`src/rtl/mccoy_pkg.sv`:
```
// Shared types and constants for the McCoy core control path.
// Holds the sequencer state encoding, opcode values and instruction field widths.
package mccoy_pkg;

  typedef enum logic [2:0] {
    S_IDLE,
    S_FETCH,
    S_DECODE,
    S_EXEC,
    S_WB,
    S_HALT,
    S_FAULT
  } state_t;

  localparam logic [2:0] OP_BEZ  = 3'd0;
  localparam logic [2:0] OP_LI   = 3'd1;
  localparam logic [2:0] OP_JA   = 3'd2;
  localparam logic [2:0] OP_ADD  = 3'd3;
  localparam logic [2:0] OP_LR   = 3'd4;
  localparam logic [2:0] OP_NOT  = 3'd5;
  localparam logic [2:0] OP_SR   = 3'd6;
  localparam logic [2:0] OP_HALT = 3'd7;

  // Opcode occupies the top OPC_W bits of the instruction word.
  localparam int OPC_W = 3;
  // Fetch timeout counter width; supports timeouts up to 2^TO_W-1 cycles.
  localparam int TO_W  = 4;

endpackage

```
`src/rtl/mccoy_pc.sv`:
```
// Program counter register for the McCoy sequencer.
// A load takes priority over an increment; the increment wraps modulo 2^PC_W.
module mccoy_pc
  import mccoy_pkg::*;
#(
  parameter int PC_W = 5
) (
  input  logic            clk,
  input  logic            rst_n,
  input  logic            inc,
  input  logic            load,
  input  logic [PC_W-1:0] target,
  output logic [PC_W-1:0] pc
);

  logic [PC_W-1:0] pc_reg;

  always_ff @(posedge clk or negedge rst_n) begin
    if (!rst_n) begin
      pc_reg <= '0;
    end else if (load) begin
      pc_reg <= target;
    end else if (inc) begin
      pc_reg <= pc_reg + 1'b1;
    end
  end

  assign pc = pc_reg;

endmodule

```
`src/rtl/mccoy_sequencer.sv`:
```
// Multi-cycle control FSM of the McCoy core: fetch over req/ack, decode, execute, write back.
// Owns the IR, the fetch timeout counter and the branch decision; the PC lives in mccoy_pc.
module mccoy_sequencer
  import mccoy_pkg::*;
#(
  parameter int PC_W     = 5,
  parameter int IW       = 8,
  parameter int FETCH_TO = 15
) (
  input  logic            clk,
  input  logic            rst_n,
  input  logic            run,
  output logic            imem_req,
  output logic [PC_W-1:0] imem_addr,
  input  logic            imem_ack,
  input  logic [IW-1:0]   imem_data,
  output logic [2:0]      opcode,
  output logic [PC_W-1:0] operand,
  input  logic            dec_bez,
  input  logic            dec_ja,
  input  logic            dec_wreg,
  input  logic            dec_wx8,
  input  logic            x8_zero,
  output logic            alu_en,
  output logic            reg_we,
  output logic            x8_we,
  output logic [PC_W-1:0] pc,
  output logic            busy,
  output logic            halted,
  output logic            fault
);

  localparam logic [TO_W-1:0] TO_LAST = TO_W'(FETCH_TO - 1);

  state_t          state_reg, state_next;
  logic [IW-1:0]   ir_reg;
  logic [TO_W-1:0] to_cnt_reg;
  logic            taken_reg;
  logic            pc_inc, pc_load;

  always_ff @(posedge clk or negedge rst_n) begin
    if (!rst_n) begin
      state_reg  <= S_IDLE;
      ir_reg     <= '0;
      to_cnt_reg <= '0;
      taken_reg  <= 1'b0;
    end else begin
      state_reg <= state_next;
      if (state_reg == S_FETCH) begin
        if (imem_ack) begin
          ir_reg     <= imem_data;
          to_cnt_reg <= '0;
        end else if (to_cnt_reg == TO_LAST) begin
          to_cnt_reg <= '0;
        end else begin
          to_cnt_reg <= to_cnt_reg + 1'b1;
        end
      end
      // Branch condition is frozen in EXEC so x8_zero is never looked at elsewhere.
      if (state_reg == S_EXEC) begin
        taken_reg <= (dec_bez & x8_zero) | dec_ja;
      end
    end
  end

  always_comb begin
    state_next = state_reg;
    imem_req   = 1'b0;
    alu_en     = 1'b0;
    reg_we     = 1'b0;
    x8_we      = 1'b0;
    pc_inc     = 1'b0;
    pc_load    = 1'b0;
    case (state_reg)
      S_IDLE, S_HALT, S_FAULT: begin
        if (run) state_next = S_FETCH;
      end
      S_FETCH: begin
        imem_req = 1'b1;
        if (imem_ack) begin
          state_next = S_DECODE;
        end else if (to_cnt_reg == TO_LAST) begin
          state_next = S_FAULT;
        end
      end
      S_DECODE: begin
        if (opcode == OP_HALT) begin
          pc_inc     = 1'b1;
          state_next = S_HALT;
        end else begin
          state_next = S_EXEC;
        end
      end
      S_EXEC: begin
        alu_en     = 1'b1;
        state_next = S_WB;
      end
      S_WB: begin
        reg_we     = dec_wreg;
        x8_we      = dec_wx8;
        pc_load    = taken_reg;
        pc_inc     = ~taken_reg;
        state_next = S_FETCH;
      end
      default: state_next = S_IDLE;
    endcase
  end

  mccoy_pc #(.PC_W(PC_W)) u_pc (
    .clk    (clk),
    .rst_n  (rst_n),
    .inc    (pc_inc),
    .load   (pc_load),
    .target (operand),
    .pc     (pc)
  );

  assign opcode    = ir_reg[IW-1 -: OPC_W];
  assign operand   = ir_reg[PC_W-1:0];
  assign imem_addr = pc;
  assign busy      = (state_reg == S_FETCH) || (state_reg == S_DECODE) ||
                     (state_reg == S_EXEC)  || (state_reg == S_WB);
  assign halted    = (state_reg == S_HALT);
  assign fault     = (state_reg == S_FAULT);

endmodule

```
`config.mk`:
```
export PLATFORM = ihp-sg13g2
export DESIGN_NAME = mccoy_sequencer
export DESIGN_NICKNAME = d
export VERILOG_FILES = /design/src/rtl/mccoy_pkg.sv /design/src/rtl/mccoy_pc.sv /design/src/rtl/mccoy_sequencer.sv
export SDC_FILE = /design/constraint.sdc
export NUM_CORES = 1
export LEC_CHECK = 0
export BUFFER_PORTS_ARGS = -buffer_cell sg13g2_buf_2
export CELL_PAD_IN_SITES_DETAIL_PLACEMENT = 1
export CELL_PAD_IN_SITES_GLOBAL_PLACEMENT = 2
export CORE_UTILIZATION = 32
export DETAILED_ROUTE_END_ITERATION = 16
export HOLD_SLACK_MARGIN = 0.1
export PLACE_DENSITY_LB_ADDON = 0.12
export RECOVER_POWER = 25
export SYNTH_ARGS = -nofsm -noshare
export SYNTH_HDL_FRONTEND = slang
export SYNTH_SLANG_ARGS = --single-unit
```
`constraint.sdc`:
```
create_clock -name clk -period 1.05 [get_ports clk]
set_input_delay 0.0525 -clock clk [delete_from_list [all_inputs] [get_ports clk]]
set_output_delay 0.0525 -clock clk [all_outputs]
set_load 0.01 [all_outputs]
```
==> impl_metrics.csv, run 1 <==
group,metric,value,unit
run_status,status,"finished clean",
timing,worst_pin_slew,0.241,ns
die,die_x,116,µm
clock_tree,cts_buffers,5,
worst_setup_path,critPathKind,"reg2reg",
global_routing,grt_usage,4.79,%
timing,hold_violations,0,
global_routing,grt_pass1_wl,7.10,mm
detailed_routing,drt-initial-drc-count,30,
final_layout,syn2layout_area_growth,28.5,%
global_routing,grt_use_metal2,11.7,%
worst_setup_path,end_kind,"register",
clock_tree,ctsHtreeMaxLevel,2,
detailed_routing,totalWireLength,4.60,mm
yosys,syn_nets,141,
timing,final_max_slew_viol_count,0,
global_routing,gr-usage-metal3,7.91,%
timing,drv_fanout,0,
global_routing,grt_max_degree,9,
final_layout,final_core_util,42.2,%
timing,finalCritPeriodShare,95.6,%
timing,fin_setup_tns,0,ns
placed_design,port_buffers,41,
die,start_util,32.8,%
final_layout,layout_commonest_cell,"buf_2",
timing,holdWs,0.104,ns
die,fp-row-count,21,
yosys,yosys.area_share.simple,18.4,%
timing,skew,0.00435,ns
final_layout,drive_gt1_share,24.2,%
clock_tree,path_clk_slew,0.05,ns
die,fp.coreArea,6360,µm²
clock_tree,cts_tree,"built",
placed_design,placed_cell_area,2410,µm²
final_layout,antenna_cells,0,
placed_design,gp_congestion,0.522,
power_and_ir_drop,ir_drop,7510,µV
yosys,yosysUniqueCellTypes,26,
power_and_ir_drop,p_leak,228,nW
yosys,synth_warnings,1,
power_and_ir_drop,p_per_area,1280,nW/µm²
yosys,synth.avg_cell_area,16.9,µm²
detailed_routing,antenna_left,0,
yosys,synthMuxAreaShare,6.94,%
die,die_area,13400,µm²
yosys,synth_xor_area_share,0.694,%
detailed_routing,routedWlPerCell,24.2,µm
die,fp.dieH,116,µm
timing,fin_crit,1.00,ns
global_routing,antenna_found_initial,0,
global_routing,gr-total-overflow,0,
power_and_ir_drop,power.total,0.00344,W
clock_tree,cts.sinks,21,
placed_design,hpwl,3.60,mm
detailed_routing,via_count,1025,
final_layout,mostFrequentLayoutCells,"buf_2, buf_1, o21ai_1",
yosys,synth_comb_area_leader,"simple AND/OR/NAND/NOR gates",
final_layout,final_cell_area,2690,µm²
worst_setup_path,crit_path_max_fanout,4,
worst_setup_path,critPathRequiredTime,1.12,ns
detailed_routing,routed_via_density,5.39,
yosys,ys_seq_area_share,49.2,%
flow_run,drv_cap,0,
global_routing,grt_util_metal4,0,%
yosys,synth_compound_area_share,15.5,%
global_routing,busiest_layer,"Metal2",
clock_tree,clk-insertion-delay-late,0.19,ns
timing,max_freq,997,MHz
timing,max-slew-margin-rel,90.4,%
yosys,synth_area,2090,µm²
detailed_routing,drc,0,
detailed_routing,dr.pass1.iters,4,
clock_tree,cts_buffer_depth,2,
worst_setup_path,crit_arrival,1.07,ns
die,taps,0,
clock_tree,cts_root_buffer,"buf_4",
worst_setup_path,cp-start-kind,"register",
global_routing,grt_pass1_vias,1087,
yosys,syn_inst,124,
hold_path,worstHoldPathType,"in2reg",
timing,setup_viol,0,
final_layout,nNetsFinal,206,
die,io_pins,42,
final_layout,largest_reg_flops,8,
yosys,ys_ff_latch,21,
timing repair:
item | in CTS | in global routing
hold endpoints to repair | 14 | 0
gates resized for setup | 0 | 3
setup buffers | 0 | 3
hold buffers | 11 | 0
setup endpoints to repair | 0 | 13
kinds of logic after synthesis:
logic type             count (synthesis)
multiplexers                           8
AND/OR/NAND/NOR                       42
buffers and inverters                 17
AO/OA/AOI/OAI                         35
flip-flops                            21
XOR/XNOR                               1
per-stage QoR:
| step | setup WS [ns] | instances |
|---|---|---|
| after floorplan | 0.100 | 124 |
| after global placement | 0.0362 | 168 |
| after detailed placement | 0.0299 | 168 |
| after CTS | 0.000702 | 187 |
| after global routing | -0.0193 | 190 |
| final | 0.0467 | 190 |
path summary, 6_finish.rpt:
check,slack [ns],startpoint,to,depth (start not counted)
worst max-delay path,0.05,state_reg[1],to_cnt_reg[1],7
worst min-delay path,0.10,run,state_reg[0],3
worst max register to register,0.05,state_reg[1],to_cnt_reg[1],7
worst min register to register,0.31,to_cnt_reg[2],to_cnt_reg[2],1
max in group asynchronous,0.22,rst_n,ir_reg[3],3
min in group asynchronous,0.51,rst_n,ir_reg[4],2
worst max-delay path, stage by stage (launching register included):
cell      delay [ns]
dfrbpq_1        0.20
nand2b_1        0.09
or2_1           0.17
buf_1           0.11
nor2_2          0.09
buf_1           0.09
nand2_1         0.05
o21ai_1         0.08
power by group:
group	switching, W	internal (W)	total (W)
clock network	0.000190	0.000184	0.000375
logic	0.000685	0.000631	0.00132
registers	0.000181	0.00156	0.00175
total	0.00106	0.00238	0.00344
cell usage after synthesis (all sizes together):
| library cell | n | area [µm²] |
|---|---|---|
| a21oi | 10 | 90.7 |
| a22oi | 4 | 43.4 |
| and2 | 9 | 85.3 |
| and3 | 1 | 12.7 |
| buf | 10 | 149 |
| dfrbpq | 21 | 1030 |
| inv | 7 | 43.5 |
| mux2 | 8 | 145 |
| nand2 | 8 | 58.1 |
| nand2b | 2 | 18.1 |
| nand3 | 4 | 36.3 |
| nand3b | 1 | 12.7 |
| nor2 | 5 | 43.5 |
| nor2b | 7 | 70.8 |
| nor3 | 2 | 18.1 |
| nor4 | 1 | 10.9 |
| o21ai | 21 | 191 |
| or2 | 2 | 18.1 |
| xnor2 | 1 | 14.5 |
final cells by class:
| cell class | instances | area (µm²) |
|---|---|---|
| fill | 461 | 3680 |
| timing repair buffer | 68 | 651 |
| sequential | 21 | 1030 |
| multi-input combinational | 86 | 871 |
| inverter | 7 | 43.5 |
| clock buffer | 5 | 72.6 |
| clock inverter | 3 | 16.3 |
layer usage:
layer,routed length (µm),vias up
Metal5,0,-
Metal4,0,0
Metal3,2150,0
Metal2,2450,457
Metal1,-,568
Note: power is estimated with default switching activity, not from simulation.
==> run 2: changes to the inputs <==
==> constraint.sdc (replaced) <==
create_clock -name clk -period 1.05 [get_ports clk]
set_input_delay 0.21 -clock clk [delete_from_list [all_inputs] [get_ports clk]]
set_output_delay 0.21 -clock clk [all_outputs]
set_load 0.01 [all_outputs]
==> impl_metrics.csv, run 2 (same netlist as run 1, synthesis figures left out) <==
group,metric,value,unit
run_status,status,"finished, violations left",
run_status,violations,"negative setup slack",
worst_setup_path,critPathKind,"reg2out",
clock_tree,cts_buffer_depth,2,
global_routing,grt_max_degree,9,
detailed_routing,routed_via_density,5.61,
clock_tree,cts_tree,"built",
timing,setup_viol,4,
clock_tree,ctsHtreeMaxLevel,2,
power_and_ir_drop,seq_power_share,46.4,%
placed_design,hpwl,3.70,mm
hold_path,min_to,"taken_reg",
flow_run,drv_cap,0,
detailed_routing,totalWireLength,4.92,mm
final_layout,largest_reg_flops,8,
worst_setup_path,reg2reg_depth,7,
worst_setup_path,r2r_end,"to_cnt_reg[1]",
global_routing,grt_pass1_wl,7.79,mm
die,die_area,13400,µm²
final_layout,mostFrequentLayoutCells,"buf_2, o21ai_1, buf_1",
timing,rsz0062_at_grt,"yes",
global_routing,grt_util_metal4,0,%
detailed_routing,antenna_left,0,
die,fp.coreArea,6360,µm²
power_and_ir_drop,pwr-share-clk,10.1,%
final_layout,ff_latch_area,1030,µm²
worst_setup_path,crit_arrival,0.86,ns
timing,worst_pin_slew,0.231,ns
timing,finalCritPeriodShare,102,%
worst_setup_path,crit_path_max_fanout,3,
power_and_ir_drop,ir_drop,11800,µV
timing,max_freq,933,MHz
power_and_ir_drop,comb_power_share,43.4,%
clock_tree,path_clk_slew,0.05,ns
detailed_routing,routedWlPerCell,25.5,µm
timing,skew,0.00892,ns
global_routing,antenna_found_initial,0,
detailed_routing,drt-initial-drc-count,25,
global_routing,grt_pass1_vias,1177,
global_routing,grt_use_metal2,12.7,%
timing,fin_setup_tns,-0.0358,ns
worst_setup_path,timing.reg2reg.setup_slack,0,ns
clock_tree,cts_buffers,5,
power_and_ir_drop,switching_share,30.6,%
clock_tree,clk-insertion-delay-late,0.19,ns
timing,hold_violations,0,
timing,final_max_slew_viol_count,0,
final_layout,fillCellCount,460,
die,fp-row-count,21,
timing,fin_ws,-0.0214,ns
final_layout,multi_input_area,896,µm²
detailed_routing,dr.pass1.iters,4,
die,start_util,32.8,%
hold_path,worstHoldPathType,"in2reg",
clock_tree,cts.sinks,21,
global_routing,gr-usage-metal3,8.54,%
global_routing,busiest_layer,"Metal2",
clock_tree,cts_root_buffer,"buf_4",
hold_path,whs_path_depth,3,
final_layout,syn2layout_area_growth,31.4,%
die,die_x,116,µm
power_and_ir_drop,p_per_area,1370,nW/µm²
worst_setup_path,cp-start-kind,"register",
placed_design,port_buffers,41,
die,io_pins,42,
worst_setup_path,end_kind,"output port",
die,fp.dieH,116,µm
final_layout,layout_commonest_cell,"buf_2",
die,taps,0,
detailed_routing,drc,0,
final_layout,nNetsFinal,209,
final_layout,antenna_cells,0,
hold_path,holdCritStartpoint,"dec_ja",
global_routing,grt_usage,5.17,%
worst_setup_path,critPathRequiredTime,0.84,ns
power_and_ir_drop,switching_power,0.00115,W
timing,max-slew-margin-rel,90.8,%
timing,drv_fanout,0,
placed_design,gp_congestion,0.514,
power_and_ir_drop,p_leak,224,nW
final_layout,drive_gt1_share,37.8,%
final_layout,final_core_util,43.2,%
detailed_routing,via_count,1082,
timing,holdWs,0.208,ns
worst_setup_path,r2r-start,"state_reg[1]",
global_routing,gr-total-overflow,0,
power_and_ir_drop,internal_power,0.00262,W
timing,fin_crit,1.07,ns
power_and_ir_drop,power.total,0.00378,W
run 2: changes by cell type in the layout (fill, tap and decap cells not counted), moves of 3 or more:
cell | before | now
buf_2 | 32 | 44
dlygate4sd3_1 | 11 | 0
buf_8 | 0 | 5
buf_1 | 25 | 21
a21oi_1 | 10 | 7
a21oi_2 | 0 | 3
run 2: critical path: stages (launching register included):
cell,delay (ns)
dfrbpq_2,0.20
buf_2,0.09
nor2b_2,0.11
buf_2,0.09
and2_2,0.12
buf_8,0.08
run 2: layer usage:
layer / vias to the layer above / routed length, µm
Metal1: 569 / -
Metal2: 498 / 2610
Metal3: 15 / 2270
Metal4: 0 / 50
Metal5: - / 0
run 2: area by class of cell:
class	count	area share, %
inverter	7	1.65
timing repair buffer	71	24.9
sequential	21	37.6
clock inverter	3	0.594
clock buffer	5	2.64
multi-input combinational	86	32.6
run 2: per-stage QoR:
step	area, µm²	std cells	setup slack, ns
floorplan	2090	124	0.100
global placement	2410	167	0.0646
detailed placement	2410	167	0.0441
CTS	2600	183	-0.0342
global route	2750	193	-0.0772
finish	2750	193	-0.0214
run 2: how the worst max path moves through the flow:
| stage | startpoint | endpoint | slack [ns] | cells after the start |
|---|---|---|---|---|
| finish | state_reg[1] | alu_en | -0.02 | 5 |
| global route | state_reg[1] | x8_we | -0.08 | 5 |
| global placement | state_reg[1] | ir_reg[1] | 0.06 | 5 |
| detailed placement | state_reg[1] | ir_reg[5] | 0.04 | 5 |
| CTS | state_reg[1] | alu_en | -0.03 | 5 |
| floorplan | state_reg[1] | ir_reg[1] | 0.10 | 7 |
run 2: timing repair:
action,CTS,global route
cloned,0,0
pin swaps,3,10
hold buffers,0,0
endpoints found under the setup margin,4,23
setup buffers,8,11
resized for setup,9,14
run 2: power by group through the flow:
stage	sequential (W)	clock, W	combinational [W]
3_5_place_dp	0.00178	0	0.00132
2_1_floorplan	0.00178	0	0.000859
4_1_cts	0.00176	0.000388	0.00147
3_3_place_gp	0.00176	0	0.00130
6_report	0.00175	0.000383	0.00164
5_1_grt	0.00180	0.000424	0.00180
